$ cat src/rtl/trace_pkg.sv
// Shared definitions for the trace arbiter: FSM encoding and the helpers that
// derive record field widths from the block parameters.
package trace_pkg;

    typedef enum logic {
        ST_IDLE  = 1'b0,
        ST_WRITE = 1'b1
    } state_t;

    // Bounded loop keeps this usable for constant elaboration as well as synthesis.
    function automatic int clog2(input int n);
        int r;
        r = 0;
        for (int i = 0; i < 31; i++) begin
            if ((1 << i) < n) r = i + 1;
        end
        return r;
    endfunction

    function automatic int id_width(input int num_src);
        return (clog2(num_src) < 1) ? 1 : clog2(num_src);
    endfunction

    function automatic int ts_width(input int width, input int evt_width, input int num_src);
        return width - evt_width - id_width(num_src);
    endfunction

endpackage

$ cat src/rtl/rr_arbiter.sv
// Round-robin selector: first eligible requester at or after ptr, wrapping
// around; masked requesters are skipped for this cycle.
module rr_arbiter #(
    parameter int NUM_REQ   = 4,
    parameter int IDX_WIDTH = 2
) (
    input  logic [NUM_REQ-1:0]   req,
    input  logic [NUM_REQ-1:0]   mask,
    input  logic [IDX_WIDTH-1:0] ptr,
    output logic                 grant_valid,
    output logic [IDX_WIDTH-1:0] grant_idx
);

    logic [NUM_REQ-1:0] eligible;

    assign eligible = req & ~mask;

    always_comb begin : search
        int idx;
        // NOTE: every combinational output gets a default before any branch, so
        // no path leaves it unassigned and no latch is inferred.
        idx         = 0;
        grant_valid = 1'b0;
        grant_idx   = '0;
        for (int k = 0; k < NUM_REQ; k++) begin
            idx = int'(ptr) + k;
            if (idx >= NUM_REQ) idx = idx - NUM_REQ;
            if (!grant_valid && eligible[idx]) begin
                grant_valid = 1'b1;
                grant_idx   = IDX_WIDTH'(idx);
            end
        end
    end

endmodule

$ cat src/rtl/trace_arbiter.sv
// Merges per-source trace events into timestamped records for a single FIFO,
// one record per cycle when sustained, with round-robin fairness.
module trace_arbiter
    import trace_pkg::*;
#(
    parameter int NUM_SRC   = 4,
    parameter int EVT_WIDTH = 16,
    parameter int WIDTH     = 32
) (
    input  logic                         clk,
    input  logic                         rstn,
    input  logic                         enable,
    input  logic [NUM_SRC-1:0]           src_req,
    input  logic [NUM_SRC*EVT_WIDTH-1:0] src_data,
    output logic [NUM_SRC-1:0]           src_ack,
    output logic [WIDTH-1:0]             fifo_din,
    output logic                         fifo_write,
    input  logic                         fifo_full,
    output logic                         busy,
    output logic [15:0]                  stall_cnt
);

    localparam int ID_WIDTH = id_width(NUM_SRC);
    localparam int TS_WIDTH = ts_width(WIDTH, EVT_WIDTH, NUM_SRC);

    if (TS_WIDTH < 4) begin : g_ts_too_narrow
        $error("trace_arbiter: timestamp field is %0d bits, at least 4 required", TS_WIDTH);
    end
    if (NUM_SRC < 2 || NUM_SRC > 8) begin : g_bad_num_src
        $error("trace_arbiter: NUM_SRC=%0d outside 2..8", NUM_SRC);
    end

    // Reset asserts immediately but releases two clocks after rstn rises.
    logic [1:0] rst_sync;
    logic       core_rst_n;

    always_ff @(posedge clk or negedge rstn) begin
        // NOTE: clocked state is always updated with non-blocking assignments so
        // every flop samples pre-edge values regardless of statement order.
        if (!rstn) rst_sync <= 2'b00;
        else       rst_sync <= {rst_sync[0], 1'b1};
    end

    assign core_rst_n = rst_sync[1];

    state_t                state_q, state_d;
    logic [TS_WIDTH-1:0]   ts_q;
    logic [ID_WIDTH-1:0]   rr_ptr_q, next_ptr;
    logic [15:0]           stall_q;
    logic [WIDTH-1:0]      record_q, new_record;
    logic [NUM_SRC-1:0]    ack_q, ack_d;
    logic                  grant_valid;
    logic [ID_WIDTH-1:0]   grant_idx;
    logic [EVT_WIDTH-1:0]  payload;
    logic                  write_ok;
    logic                  load;

    // The source acked this cycle still shows its old request; mask it.
    rr_arbiter #(
        .NUM_REQ  (NUM_SRC),
        .IDX_WIDTH(ID_WIDTH)
    ) u_rr (
        .req        (src_req),
        .mask       (ack_q),
        .ptr        (rr_ptr_q),
        .grant_valid(grant_valid),
        .grant_idx  (grant_idx)
    );

    assign write_ok   = (state_q == ST_WRITE) && !fifo_full;
    assign payload    = src_data[int'(grant_idx)*EVT_WIDTH +: EVT_WIDTH];
    assign new_record = {grant_idx, ts_q, payload};
    assign next_ptr   = (grant_idx == ID_WIDTH'(NUM_SRC - 1)) ? '0 : grant_idx + ID_WIDTH'(1);

    always_comb begin
        state_d = state_q;
        load    = 1'b0;
        ack_d   = '0;
        unique case (state_q)
            ST_IDLE: begin
                if (enable && grant_valid) begin
                    load    = 1'b1;
                    state_d = ST_WRITE;
                end
            end
            ST_WRITE: begin
                // A stalled record holds; a drained one chains straight into the next.
                if (!fifo_full) begin
                    if (enable && grant_valid) load = 1'b1;
                    else                       state_d = ST_IDLE;
                end
            end
            default: state_d = ST_IDLE;
        endcase
        if (load) ack_d[grant_idx] = 1'b1;
    end

    always_ff @(posedge clk or negedge core_rst_n) begin
        if (!core_rst_n) begin
            state_q  <= ST_IDLE;
            ts_q     <= '0;
            rr_ptr_q <= '0;
            stall_q  <= '0;
            record_q <= '0;
            ack_q    <= '0;
        end else begin
            state_q <= state_d;
            ack_q   <= ack_d;
            if (enable) ts_q <= ts_q + TS_WIDTH'(1);
            if (load) begin
                record_q <= new_record;
                rr_ptr_q <= next_ptr;
            end
            if (state_q == ST_WRITE && fifo_full && stall_q != 16'hFFFF) begin
                stall_q <= stall_q + 16'd1;
            end
        end
    end

    assign src_ack    = ack_q;
    assign fifo_din   = record_q;
    assign fifo_write = write_ok;
    assign busy       = (state_q != ST_IDLE);
    assign stall_cnt  = stall_q;

endmodule

$ cat config.mk
export PLATFORM = asap7
export DESIGN_NAME = trace_arbiter
export DESIGN_NICKNAME = d
export VERILOG_FILES = /design/src/rtl/trace_pkg.sv /design/src/rtl/rr_arbiter.sv /design/src/rtl/trace_arbiter.sv
export SDC_FILE = /design/constraint.sdc
export NUM_CORES = 1
export LEC_CHECK = 0
export ABC_AREA = 1
export BUFFER_PORTS_ARGS = -buffer_cell BUFx3_ASAP7_75t_R
export CORE_ASPECT_RATIO = 0.8
export CORE_MARGIN = 1.2
export CORE_UTILIZATION = 50
export CORNER = TC
export DETAILED_ROUTE_END_ITERATION = 8
export GPL_TIMING_DRIVEN = 0
export MAX_ROUTING_LAYER = M5
export PLACE_DENSITY_LB_ADDON = 0.05
export SETUP_SLACK_MARGIN = 15.0
export SLEW_MARGIN = 20
export SYNTH_ARGS = -nofsm -noshare
export SYNTH_HDL_FRONTEND = slang
export SYNTH_HIERARCHICAL = 1
export SYNTH_MINIMUM_KEEP_SIZE = 0
export SYNTH_SLANG_ARGS = --single-unit
$ cat constraint.sdc
# times in ps, capacitances in fF
create_clock -name clk -period 495 [get_ports clk]
set_clock_uncertainty 5 [all_clocks]
set_input_delay 24.75 -clock clk [delete_from_list [all_inputs] [get_ports clk]]
set_output_delay 24.75 -clock clk [all_outputs]
set_load 1 [all_outputs]
# After elaboration in Yosys (flattened, before gate mapping)
# Cells that the tools add are included.
dict set report word_totals {
  ff_bits 71
  latch_bits 0
  ram_bits 0
  mem_bits_ro 0
  in_bits 72
  output_inout_bits 54
  wordCells 78
  mem_count 0
}
dict set report op_classes {
  add_sub_neg 10
  mul 0
  n_div 0
  n_lt_le_gt_ge 10
  eq_ne 2
  shift 1
  mux 33
  bitwise_logic 3
  reduce_logical 12
}
# op n
set op_table {}
lappend op_table {{$lt 32x4->1 const B} 4}
lappend op_table {{$mux 32} 4}
lappend op_table {{$ge 32x4->1 const B} 3}
lappend op_table {{$sub 32x4->32 const B} 3}
lappend op_table {{$shiftx 64x7->16} 1}
lappend op_table {{$add 16x1->16 const B} 1}
lappend op_table {{$mux 1} 16}
lappend op_table {{$ne 16x16->1 const B} 1}
lappend op_table {{$add 14x1->14 const B} 1}
lappend op_table {{$mux 2} 5}
lappend op_table {{$bmux 1 s2} 4}
lappend op_table {{$logic_and 1x1->1} 8}
lappend op_table {{$add 2x2->3 const B} 2}
lappend op_table {{$and 4x4->4} 1}
lappend op_table {{$logic_not 1->1} 4}
lappend op_table {{$mux 4} 1}
lappend op_table {{$not 4->4} 1}
lappend op_table {{$pmux 1 s2} 2}
lappend op_table {{$sub 2x3->4 const B} 1}
lappend op_table {{$add 2x1->3 const B} 1}
lappend op_table {{$ge 2x3->1 const B} 1}
lappend op_table {{$lt 2x3->1 const B} 1}
lappend op_table {{$add 2x1->2 const B} 1}
lappend op_table {{$demux 1 s2} 1}
lappend op_table {{3 further kinds} 3}

# Depth between registers and ports, before layout
# Gate-level depths: netlist of run 1.
dict set report depth {
  word_depth 20
  mapped_depth 15
  depth_no_buf 13
}

# By module
# The synthesis of run 1 kept the hierarchy.
# module n_inst cells_each area_each_um2 seq_area_each_um2
set modules_own_cells {}
lappend modules_own_cells {trace_arbiter 1 453 61.455 26.915}
lappend modules_own_cells {rr_arbiter 1 69 7.100 0.000}

# Worst setup path after synthesis of run 1
# Ideal clock, no wire load.
dict set report synth_path {
  path_kind {flip-flop to flip-flop}
  from {register rr_ptr_q[0]}
  to {register record_q[11] (netlist: fifo_din[11])}
  setup_time_ps 21.6
  arrival_ps 375.9
  required_time_ps 468.4
  slack_ps 92.4
  stages_incl_launch_ff 16
  path_buffers 2
  synth_period_minus_slack_ps 402.6
  cell_sequence {DFFASRHQNx1 > INVx1 > INVx3 > AOI21x1 > NOR2x1 > NOR2x1 > NAND2x1 > NOR2x1 > OAI21x1 > INVx2 > BUFx2 > INVx1 > BUFx2 > OA21x2 > OAI21x1 > NAND2x1}
}
dict set report synth_via {
  elab_cells_between_ends 46
  classes_between {add/sub: 7; order compare: 4; shift: 1; mux: 27; reduce/logical: 7}
}
# item line_no
set synth_lines {}
lappend synth_lines {{start: declaration} trace_arbiter.sv:48} ;# logic [ID_WIDTH-1:0] rr_ptr_q, next_ptr;
lappend synth_lines {{start signal: assignment} trace_arbiter.sv:112} ;# rr_ptr_q <= next_ptr;
lappend synth_lines {{branches (longest 14 deep; another with $sub 32x4->32)} -}
lappend synth_lines {{$mux 2 (*)} rr_arbiter.sv:28} ;# if (!grant_valid && eligible[idx]) begin
lappend synth_lines {{named net grant_idx[0]} trace_arbiter.sv:53} ;# logic [ID_WIDTH-1:0] grant_idx;
lappend synth_lines {{$shiftx 64x7->16 (*)} trace_arbiter.sv:71} ;# assign payload = src_data[int'(grant_idx)*EVT_WIDTH +: EVT_WIDTH];
lappend synth_lines {{end signal: assignment} trace_arbiter.sv:111} ;# record_q <= new_record;
lappend synth_lines {{end: declaration} trace_arbiter.sv:50} ;# logic [WIDTH-1:0] record_q, new_record;
# Mark *: on every way through the listed nets, which the timed path passes. The select of a mux whose other input is x is not followed.
# A chain may end at the register's enable or synchronous reset.

# Worst setup path after layout of run 1
dict set report layout_path {
  from {register rr_ptr_q[0]}
  to {register record_q[7] (netlist: fifo_din[7])}
}
# The elaborated chain is that of the path after synthesis.

==> results of run 1 <==
[state kept, by name, summed over array words and instances (netlist names)]
name / flops
stall_cnt: 16
src_ack: 4
busy: 1
rr_ptr_q: 2
ts_q: 14
rst_sync: 2
fifo_din: 32
[cell type report]
| cell class | instances | area, um^2 | area share (%) |
|---|---|---|---|
| Timing Repair Buffer | 161 | 13.8 | 15.5 |
| Multi-Input combinational cell | 332 | 35.2 | 39.4 |
| Tap cell | 76 | 2.22 | 2.48 |
| Tie cell | 72 | 3.15 | 3.52 |
| Buffer | 19 | 1.95 | 2.19 |
| Clock buffer | 10 | 1.09 | 1.22 |
| Inverter | 99 | 4.48 | 5.01 |
| Sequential cell | 71 | 26.9 | 30.1 |
| Clock inverter | 6 | 0.539 | 0.604 |
[timing repair]
item | in CTS | in global routing
gates resized for setup | 0 | 1
endpoints found under the hold margin | 20 | 3
setup buffers | 0 | 0
setup endpoints to repair | 0 | 1
hold buffers | 32 | 3
[metrics by stage]
| step | utilization, % | total power, W |
|---|---|---|
| 2_1_floorplan | - | 0.000947 |
| 3_3_place_gp | 63.5 | 0.00109 |
| 3_5_place_dp | 63.8 | 0.00110 |
| 4_1_cts | 66.8 | 0.00124 |
| 5_1_grt | 66.9 | 0.00129 |
| 6_report | 66.9 | 0.00123 |
[cells by family after synthesis]
kind of cell | Yosys count | share of synthesized area [%]
other cells | 1 | 0.0638
compound gates | 154 | 24.5
buf+inv | 118 | 9.32
simple gates | 159 | 22.4
xor+xnor | 19 | 4.49
flops | 71 | 39.3
[per-layer routing]
layer	wire [um]	part of all wire [%]	vias to the layer above
M7	0	0	-
M1	-	-	2045
M3	702	47	295
M2	585	39	2805
M4	138	9.2	87
M6	0	0	0
M5	68	4.5	0
[synth_stat cells, drive strengths merged, types with 2 or more instances]
master,n
NAND3,6
INV,99
XOR2,17
AO21,26
AOI21,32
BUF,19
OA21,38
NAND2,66
OAI21,48
AND2,10
NOR2,63
OA211,9
XNOR2,2
DFFASRHQN,71
AND3,7
NOR3,5
[worst min-delay path, stage by stage]
cell and delay (ps):
BUFx3 14, OAI21x1 10, AO21x1 16, BUFx2 17
OAI21x1 7
[power breakdown]
part / internal, W / switching [W] / total [W]
Combinational: 0.000398 / 0.000442 / 0.000841
Sequential: 0.000233 / 0.0000464 / 0.000280
Clock: 0.0000457 / 0.0000671 / 0.000113
Total: 0.000677 / 0.000556 / 0.00123
[cells in the final DEF (no fill, tap or decap), types with 5 or more instances in the layout]
cell type | Yosys | routed
INVx3 | 3 | 7
AOI21x1 | 32 | 32
TIEHIx1 | 1 | 72
BUFx3 | 2 | 128
AND3x1 | 7 | 7
NAND3x1 | 6 | 6
OA211x2 | 9 | 9
BUFx2 | 11 | 45
AO21x1 | 26 | 26
NAND2x2 | 6 | 6
NAND2x1 | 60 | 60
OAI21x1 | 48 | 48
BUFx4 | 0 | 9
XOR2x2 | 16 | 16
NOR3x1 | 5 | 5
NOR2x1 | 58 | 58
NOR2x2 | 5 | 5
DFFASRHQNx1 | 71 | 71
OA21x2 | 38 | 38
AND2x2 | 10 | 10
INVx1 | 94 | 93
[worst max-delay path by stage]
stage                     cells after the start               startpoint                  endpoint
after global placement                       15  rr_ptr_q[0]$_DFFE_PN0P_  fifo_din[13]$_DFFE_PN0P_
after CTS                                    16  rr_ptr_q[0]$_DFFE_PN0P_  fifo_din[15]$_DFFE_PN0P_
after global routing                         16  rr_ptr_q[0]$_DFFE_PN0P_   fifo_din[9]$_DFFE_PN0P_
after floorplan                              15  rr_ptr_q[0]$_DFFE_PN0P_  fifo_din[11]$_DFFE_PN0P_
final                                        16  rr_ptr_q[0]$_DFFE_PN0P_   fifo_din[7]$_DFFE_PN0P_
after detailed placement                     15  rr_ptr_q[0]$_DFFE_PN0P_  fifo_din[15]$_DFFE_PN0P_
==> impl_results.md, run 1 <==
* WS Path Type: register to register
* Worst-Skew Late Latency at 64 ps
* Half-perimeter wire length after placement at between 1 and 1.5 mm
* R2R Setup Slk at around 40 ps
* Final hold slack at 2.56 ps
* Die area at roughly 200 um^2
* # port buffers at 125
* Pin count of the biggest net entering global routing at 37
* Setup TNS at 0 ps
* RR Startpoint: rr_ptr_q[0]$_DFFE_PN0P_
* Fin crit share at 92.0%
* Min-Delay Path Depth at 5
* Antenna diodes at 0
* Post-route DRC violation count at 0
* Die Span Y at about 13 um
* Yosys reg bits at 71
* Layout Area Growth over Synthesis at 30.3%
* Worst EP required at roughly 540 ps
* DP Area at 85.2 um^2
* Design Area, Final at between 80 and 90 um^2
* Clock tree buffer depth at 2
* Hold Path Class: input pin to register
* Post-place setup slack at ~52 ps
* PnR worst setup slack at a little under 40 ps
* Wire per inst at 1.77 um
* Layout Nets at 837
* Global-route wire length before repair at 2.46 mm
* H-tree lvl count at 3
* Routing usage on M3 at 18.0%
* Cell row count at 38
* CTS Root Cell: BUFx4
* CTS tree: built
* Cells on worst reg2reg path at 16
* Leakage at 65.7 nW
* Final Non-Filler Cells at 846
* Total number of vias at 5232
* Final Hold Fails at 0
* Worst setup EP type: register
* Hold endpoint: fifo_din[9]$_DFFE_PN0P_
* Yosys warning count at 33
* Clock Pin Slew Worst Setup and Hold Paths at around 24 ps
* Core footprint at 134 um^2
* Syn Std Cell Area at 68.6 um^2
* M4 Use GR at 3.68%
* Crit path max fanout at 10
* Top_reg_cell synth: DFFASRHQNx1
* Crit path largest cell delay at 66 ps
* Sequential area share after synthesis at 39.3%
* Number of clock sinks at 71
* Cell Count Post-Placement at just under 800
* CP max-delay cell: DFFASRHQNx1
* Grt peak-use layer: M2
* ANT nets after route at 0
* Top area cells in the synthesized netlist: DFFASRHQNx1 39%, OAI21x1 8.2%, NAND2x1 7.7%
* Total track usage at 12.3%
* Worst EP arrival at 497 ps
* Fillers at 764
* RR Endpoint: fifo_din[7]$_DFFE_PN0P_
* CP Buf/Inv Count at 7
* Synth cell types at 30
* Grt ovf at 0
* Die Wd at 15.5 um
* Crit path max-delay family: buffers and inverters
* Routing usage on M2 at 21.4%
* Share of cells above drive strength 1 at 37.5%
* Min-delay src: src_data[57]
* Initial DRC count at 80
* Peak VDD IR at 4.50 mV
* RSZ-0062 raised after global routing: no
* Post-synth ARST share at 100%
* Final Wtd Congestion at 0.608
* PwrDens at 13800 nW/um^2
* Worst-path cell chain: INVx1 -> INVx3 -> AOI21x1 -> NOR2x1 -> NOR2x1 -> NAND2x1 -> NOR2x1 -> OAI21x1 -> INVx2 -> BUFx2 -> INVx1 -> BUFx2 -> OAI21x1 -> AO21x1 -> BUFx2 -> OAI21x1
* Startpoint types: register
* TritonRoute pass-1 iters at 4
* Max cap viols at 0
* Final wirelength at 1.50 mm
* Initial cell density of the core at 51.3%
* Cell taking the most area after synthesis: DFFASRHQNx1
* Rel. slew slack at 63.8%
* CTS Buf Count at 9
* Vias in the first global route at 5252
* Syn avg cell area at between 0.1 and 0.15 um^2
* Slew @ Worst Pin at 116 ps
* # IOs at 126
* Fmax at roughly 2200 MHz
* Post-Synthesis Cells at 522
* Synth top area share at between 30% and 40%
* Final Max Tran Viols at 0
* Setup violations, final at 0
* Outcome: finished, final reports clean
* Vias/cell at 6.18
* Final worst path period need at 455 ps
Power figures use the tool's default switching activity.
==> inputs of run 2 (changes only) <==
--- a/config.mk
+++ b/config.mk
@@ -7,10 +7,12 @@
 export LEC_CHECK = 0
 export ABC_AREA = 1
 export BUFFER_PORTS_ARGS = -buffer_cell BUFx3_ASAP7_75t_R
-export CORE_ASPECT_RATIO = 0.8
+export CAP_MARGIN = 20
+export CORE_ASPECT_RATIO = 0.6
 export CORE_MARGIN = 1.2
 export CORE_UTILIZATION = 50
 export CORNER = TC
+export CTS_BUF_LIST = BUFx4_ASAP7_75t_R BUFx8_ASAP7_75t_R
 export DETAILED_ROUTE_END_ITERATION = 8
 export GPL_TIMING_DRIVEN = 0
 export MAX_ROUTING_LAYER = M5
==> run 2 against run 1 <==
Against the previous run:
- sequential cell count unchanged
- die area up 0.75%
- non-clock buffer count down 1
- first-iteration DRC count decreased by 10%
- critical path type unchanged
==> impl_results.md, run 2 (synthesis results as in run 1) <==
* Worst setup EP type: register
* P_sw at 0.000563 W (+1.2%)
* Worst-path cell chain: INVx1 -> INVx3 -> AOI21x1 -> NOR2x1 -> NOR2x1 -> NAND2x1 -> NOR2x1 -> OAI21x1 -> INVx2 -> BUFx2 -> BUFx2 -> OA21x2 -> OAI21x1 -> AO21x1 -> BUFx2 -> OAI21x1 -> BUFx2
* Core footprint at 134 um^2 (+0.53%)
* Total number of vias at 5307 (+1.4%)
* Crit path max-delay family: buffers and inverters
* Final hold slack at 2.12 ps (-0.446 ps)
* Slew @ Worst Pin at 118 ps (+2.39 ps)
* CTS Buf Count at 9 (unchanged)
* Clock tree buffer depth at 2 (unchanged)
* Worst-Skew Late Latency at 64 ps (about the same)
* M3 Routed Length at 685 um (-2.4%)
* # port buffers at 125 (unchanged)
* Initial cell density of the core at 51.1% (-0.27 points)
* # IOs at 126 (unchanged)
* TritonRoute pass-1 iters at 2 (-2)
* Cell Count Post-Placement at 785 (-1.3%)
* Stages on worst setup path at 17 (+1)
* Initial DRC count at 72 (-10%)
* Setup Buffers After CTS at 0 (unchanged)
* Wire per inst at 1.86 um (+5.4%)
* Sw frac at 45.3% (+0.26 points)
* Outcome: finished, final reports clean
* CP Buf/Inv Count at 7 (unchanged)
* Half-perimeter wire length after placement at 1.22 mm (+4.1%)
* ANT nets after route at 0 (unchanged)
* Die area at 201 um^2 (+0.75%)
* Commonest non-fill, non-tap cell in the layout: BUFx3
* Final worst path period need at 462 ps (+6.73 ps)
* Share of cells above drive strength 1 at 37.6% (+0.049 points)
* Setup TNS at 0 ps (unchanged)
* Final Max Tran Viols at 0 (unchanged)
* P_int at 0.000679 W (+0.18%)
* Setup violations, final at 0 (unchanged)
* Most frequent cells in the layout: 130 x BUFx3, 92 x INVx1, 72 x TIEHIx1
* Die Span Y at 11.5 um (-11%)
* Min-Delay Path Depth at 4 (-1)
* Pin count of the biggest net entering global routing at 36 (-2.7%)
* M4 WL at 150 um (+8.7%)
* Number of clock sinks at 71 (unchanged)
* Global-route wire length before repair at 2.52 mm (+2.4%)
* Max cap viols at 0 (unchanged)
* Cells on worst reg2reg path at 17 (+1)
* Crit path max fanout at 10 (unchanged)
* M2 Routed Length at 639 um (+9.2%)
* Hold Path Class: input pin to register
* Worst EP required at 539 ps (+2 ps)
* Final Non-Filler Cells at 835 (-1.3%)
* Total track usage at 12.5% (+0.21 points)
* Fin crit share at 93.3% (+1.4 points)
* CTS Root Cell: BUFx4
* WS Path Type: register to register
* PwrDens at 13900 nW/um^2 (+0.87%)
* Final Hold Fails at 0 (unchanged)
* Cell row count at 33 (-13%)
* Post-route DRC violation count at 0 (unchanged)
* Layout Nets at 836 (-0.12%)
* Grt ovf at 0 (unchanged)
* Fmax at 2160 MHz (-1.5%)
* Power share of the clock group at 8.9% (-0.2 points)
* Final wirelength at 1.56 mm (+4.0%)
* CTS tree: built
* H-tree lvl count at 3 (unchanged)
* RSZ-0062 raised after global routing: no
* Util after Layout at 66.4% (-0.50 points)
* Largest register FFs at 32 (unchanged)
* Crit path largest cell delay at 68 ps (+2 ps)
* Most used cell, CP: BUFx2
* Sequential Power Share at 22.6% (about the same)
* Clock Pin Slew Worst Setup and Hold Paths at 25 ps (about the same)
* Leakage at 65.6 nW (-0.24%)
* Logic pwr share at 68.5% (+0.3 points)
* Worst EP arrival at 506 ps (+9 ps)
* Rel. slew slack at 63.0% (-0.75 points)
* Die Wd at 17.5 um (+13%)
* Final Wtd Congestion at 0.638 (+5.0%)
* Vias/cell at 6.36 (+2.8%)
* Antenna diodes at 0 (unchanged)
* Layout Area Growth over Synthesis at 30.1%
* Vias in the first global route at 5206 (-0.88%)
* Peak VDD IR at 5.56 mV (+24%)
* CP max-delay cell: DFFASRHQNx1
* Startpoint types: register
[run 2: changes by cell type in the layout (fill, tap and decap cells not counted)]
cell / before / now
BUFx3: 128 / 130
BUFx2: 45 / 42
INVx5: 0 / 2
BUFx8: 1 / 0
BUFx4: 9 / 10
CKINVDCx5p33: 0 / 1
INVx6: 2 / 0
INVx1: 93 / 92
INVx2: 2 / 4
INVx3: 7 / 5
[run 2: metal layers]
metal  track usage, %  up-vias  share of wire [%]
M1                  -     2044                  -
M2               23.8     2844                 41
M3               17.2      329                 44
M4               3.43       90                9.6
M5               3.14        0                5.1
M6                  -        0                  0
M7                  -        -                  0
[run 2: power by group through the flow]
stage | Sequential, W | Combinational, W | Clock, W
2_1_floorplan | 0.000279 | 0.000668 | 0
3_3_place_gp | 0.000284 | 0.000812 | 0
3_5_place_dp | 0.000285 | 0.000822 | 0
4_1_cts | 0.000280 | 0.000845 | 0.000112
5_1_grt | 0.000284 | 0.000894 | 0.000117
6_report | 0.000280 | 0.000850 | 0.000111
[run 2: layout make-up]
class	count	area (um^2)
Tap cell	66	1.92
Inverter	99	4.49
Clock buffer	10	1.02
Timing Repair Buffer	160	13.7
Multi-Input combinational cell	332	35.2
Sequential cell	71	26.9
Clock inverter	6	0.744
Fill cell	754	45.1
Buffer	19	1.98
Tie cell	72	3.15
[run 2: final timing paths]
path                                    startpoint  slack, ps                        to
max                        rr_ptr_q[0]$_DFFE_PN0P_         33   fifo_din[9]$_DFFE_PN0P_
min                                    src_data[3]          2   fifo_din[3]$_DFFE_PN0P_
max reg2reg                rr_ptr_q[0]$_DFFE_PN0P_         33   fifo_din[9]$_DFFE_PN0P_
min reg2reg                  rst_sync[0]$_DFF_PN0_         42     rst_sync[1]$_DFF_PN0_
max in group asynchronous    rst_sync[1]$_DFF_PN0_        336  fifo_din[11]$_DFFE_PN0P_
min in group asynchronous                     rstn         19     rst_sync[0]$_DFF_PN0_
[run 2: worst reg2reg max path: stages, from the launching register on]
cell         delay, ps
DFFASRHQNx1         68
INVx1               31
INVx3               31
AOI21x1             28
NOR2x1              22
NOR2x1              28
NAND2x1             16
NOR2x1              15
OAI21x1             12
INVx2                8
BUFx2               30
BUFx2               40
OA21x2              34
OAI21x1             11
AO21x1              22
BUFx2               20
OAI21x1              7
BUFx2               20
[run 2: through the flow]
step                      setup WS (ps)  total power [W]  cell area [um^2]
after global routing               15.9          0.00130              89.2
after detailed placement           45.4          0.00111              84.9
final                              33.0          0.00124              89.2
after global placement             53.6          0.00110              84.5
after floorplan                    92.4         0.000947              71.7
after CTS                          20.3          0.00124              89.0
[run 2: repair_timing]
item | CTS | global route
gates resized for setup | 0 | 4
endpoints found under the setup margin | 0 | 5
hold endpoints to repair | 20 | 1
hold buffers | 33 | 1
==> inputs of run 3 (changes only) <==
--- a/config.mk
+++ b/config.mk
@@ -13,6 +13,7 @@
 export CORE_UTILIZATION = 50
 export CORNER = TC
 export CTS_BUF_LIST = BUFx4_ASAP7_75t_R BUFx8_ASAP7_75t_R
+export CTS_CLUSTER_SIZE = 16
 export DETAILED_ROUTE_END_ITERATION = 8
 export GPL_TIMING_DRIVEN = 0
 export MAX_ROUTING_LAYER = M5
@@ -21,6 +22,4 @@
 export SLEW_MARGIN = 20
 export SYNTH_ARGS = -nofsm -noshare
 export SYNTH_HDL_FRONTEND = slang
-export SYNTH_HIERARCHICAL = 1
-export SYNTH_MINIMUM_KEEP_SIZE = 0
 export SYNTH_SLANG_ARGS = --single-unit
==> run 3 against run 2 <==
Against the previous run:
- power increased by 9.7%
- critical endpoint is now fifo_din[14]$_DFFE_PN0P_
- hold slack improved by 2.2 ps
- global-route usage fell by 0.15 points
- largest cell class unchanged
- count of clock-buffer cells in the layout decreased by 1
- combinational power is 13% higher
- cell count shrank 0.12%
- maximum frequency up 8.8%
- non-clock buffer count grew 27
- highest routed layer unchanged
- setup slack better by 37 ps
==> impl_results.md, run 3 <==
* Post-route DRC violation count at 0 (unchanged)
* Util after Layout at 69.4% (+3.0 points)
* Total track usage at 12.4% (-0.15 points)
* Synth top area share at 39.8% (+0.54 points)
* Worst EP arrival at 468 ps (-37 ps)
* Leakage at 64.6 nW (-1.4%)
* Most frequent cells in the layout: 131 x BUFx3, 90 x INVx1, 72 x TIEHIx1
* Post-Synthesis Cells at 502 (-3.8%)
* Clock tree buffer depth at 2 (unchanged)
* # port buffers at 125 (unchanged)
* Most used cell, CP: NAND2x2
* Worst-path cell chain: BUFx6f -> INVx4 -> AOI21x1 -> OAI21x1 -> NAND2x2 -> NAND2x2 -> NAND2x2 -> NAND2x2 -> BUFx6f -> BUFx6f -> AOI21x1 -> NOR3x1 -> BUFx2 -> OAI21x1 -> BUFx2
* Largest register FFs at 32 (unchanged)
* CP Buf/Inv Count at 6 (-1)
* H-tree lvl count at 3 (unchanged)
* Syn Std Cell Area at 67.6 um^2 (-1.4%)
* Vias/cell at 6.18 (-2.7%)
* CTS Root Cell: BUFx4
* Layout Area Growth over Synthesis at 32.7%
* CP startpoint: rr_ptr_q[0]$_DFFE_PN0P_
* DP Area at 83.9 um^2 (-1.2%)
* WS Path Type: register to register
* Cell row count at 32 (-3.0%)
* Top_reg_cell synth: DFFASRHQNx1
* Post-synth ARST share at 100% (unchanged)
* Worst EP required at 538 ps (about the same)
* Worst setup EP type: register
* Final Non-Filler Cells at 834 (-0.12%)
* Die area at 199 um^2 (-1.1%)
* Cell Count Post-Placement at 763 (-2.8%)
* Crit path largest cell delay at 62 ps (-6 ps)
* Rel. slew slack at 62.3% (-0.76 points)
* Adder-Cell Fraction of Synth Area at 0% (unchanged)
* Final Wtd Congestion at 0.619 (-3.0%)
* Sequential area share after synthesis at 39.8% (+0.54 points)
* Outcome: finished, final reports clean
* # hold bufs at CTS at 55 (+67%)
* Main combinational cell family by area after synthesis: simple AND/OR/NAND/NOR gates
* Share of cells above drive strength 1 at 34.7% (-2.9 points)
* Vias in the first global route at 5010 (-3.8%)
* CTS tree: built
* Fin crit share at 85.8% (-7.5 points)
* Startpoint types: register
* Pin count of the biggest net entering global routing at 38 (+5.6%)
* Final Hold Fails at 0 (unchanged)
* Antenna diodes at 0 (unchanged)
* Worst-Skew Late Latency at 65 ps (about the same)
* Top area cells in the synthesized netlist: DFFASRHQNx1 40%, AOI21x1 11%, OAI21x1 7.6%
* XOR/XNOR share of the synthesized area at 5.48% (+0.99 points)
* CP max-delay cell: DFFASRHQNx1
* Synth cell types at 28 (-6.7%)
* Setup crit end: fifo_din[14]$_DFFE_PN0P_
* Crit path max-delay family: buffers and inverters
* R2R Setup Slk at 70 ps (+37 ps)
* Global-route wire length before repair at 2.47 mm (-1.9%)
* PwrDens at 15200 nW/um^2 (+9.1%)
* Commonest non-fill, non-tap cell in the layout: BUFx3
* Number of clock sinks at 71 (unchanged)
* Stages on worst setup path at 15 (-2)
* Design Area, Final at 89.7 um^2 (+0.60%)
* Initial cell density of the core at 52.3% (+1.3 points)
* Total number of vias at 5155 (-2.9%)
* Clock Pin Slew Worst Setup and Hold Paths at 27 ps (+2 ps)
* Top post-synthesis cells by count: 91 x INVx1, 71 x DFFASRHQNx1, 62 x AOI21x1
* Crit path max fanout at 10 (unchanged)
* Final Max Tran Viols at 0 (unchanged)
* Setup TNS at 0 ps (unchanged)
* Yosys warning count at 1 (-97%)
* Fmax at 2350 MHz (+8.8%)
* Slew @ Worst Pin at 121 ps (+2.43 ps)
* Wire per inst at 1.81 um (-2.9%)
* Peak VDD IR at 5.88 mV (+5.7%)
* Half-perimeter wire length after placement at 1.18 mm (-3.5%)
* CTS Buf Count at 9 (unchanged)
* Yosys reg bits at 71 (unchanged)
* Final hold slack at 4.29 ps (+2.17 ps)
* Cell taking the most area after synthesis: DFFASRHQNx1
* Initial DRC count at 81 (+13%)
* Core footprint at 129 um^2 (-3.7%)
* Setup Buffers After CTS at 0 (unchanged)
* Final worst path period need at 425 ps (-37.2 ps)
* Hold Path Class: input pin to register
* Simple-gate portion of the synthesized area at 23.3% (+0.91 points)
* Final wirelength at 1.51 mm (-3.0%)
* RR Startpoint: rr_ptr_q[0]$_DFFE_PN0P_
* Area fraction in compound gates after synthesis at 22.0% (-2.4 points)
* Layout Nets at 837 (+0.12%)
* Die Span Y at 11.4 um (-0.54%)
* Die Wd at 17.4 um (-0.59%)
* Most frequent cell after synthesis: INVx1
* RSZ-0062 raised after global routing: no
* Max cap viols at 0 (unchanged)
* Syn avg cell area at 0.135 um^2 (+2.6%)
* Cts repair resizes at 0 (unchanged)
* Setup violations, final at 0 (unchanged)
* Cells on worst reg2reg path at 15 (-2)
* RR Endpoint: fifo_din[14]$_DFFE_PN0P_
* ANT nets after route at 0 (unchanged)
* # IOs at 126 (unchanged)
* Grt ovf at 0 (unchanged)
* Min-delay src: fifo_full
* TritonRoute pass-1 iters at 4 (+2)
[run 3: worst min path at each step]
stage / endpoint / slack, ps / cells after the start
after global routing: fifo_din[6]$_DFFE_PN0P_ / 4 / 6
after detailed placement: rst_sync[0]$_DFF_PN0_ / 11 / 1
after CTS: busy$_DFF_PN0_ / 2 / 4
final: busy$_DFF_PN0_ / 4 / 4
after global placement: rst_sync[1]$_DFF_PN0_ / 11 / 1
after floorplan: rst_sync[0]$_DFF_PN0_ / -1 / 0
[run 3: logic make-up after synthesis]
group	after synthesis
xor+xnor	23
buf+inv	118
other cells	1
compound gates	133
simple gates	156
flops	71
[run 3: power breakdown]
group / internal [W] / total [W] / leakage, nW / switching (W)
registers: 0.000250 / 0.000290 / 12.2 / 0.0000398
logic: 0.000417 / 0.000961 / 50.5 / 0.000544
clock network: 0.0000411 / 0.000112 / 1.92 / 0.0000709
[run 3: cell type report]
class	count	area, um^2
plain buffers	25	2.17
clock buffers	9	0.919
clock inverters	7	0.904
fillers	690	39.5
inverters	93	4.16
multi-input cells	312	34.4
flip-flops and latches	71	26.9
well taps	64	1.87
tie cells	72	3.15
repair buffers	181	15.3
[run 3: per-layer routing]
metal | track usage, % | wire (um) | up-vias
M1 | - | - | 2030
M2 | 23.2 | 610 | 2706
M3 | 16.9 | 642 | 334
M4 | 3.11 | 160 | 85
M5 | 3.90 | 95 | 0
M6 | - | 0 | 0
M7 | - | 0 | -
[run 3: worst min-delay path: cells and delay by family]
family / cells / cell delay (ps)
simple gates: 2 / 34
buf+inv: 2 / 32
[run 3: per-stage QoR]
stage	setup slack (ps)	power (W)
2_1_floorplan	138	0.00100
3_3_place_gp	112	0.00116
3_5_place_dp	107	0.00117
4_1_cts	76.2	0.00136
5_1_grt	53.3	0.00142
6_report	70.2	0.00136
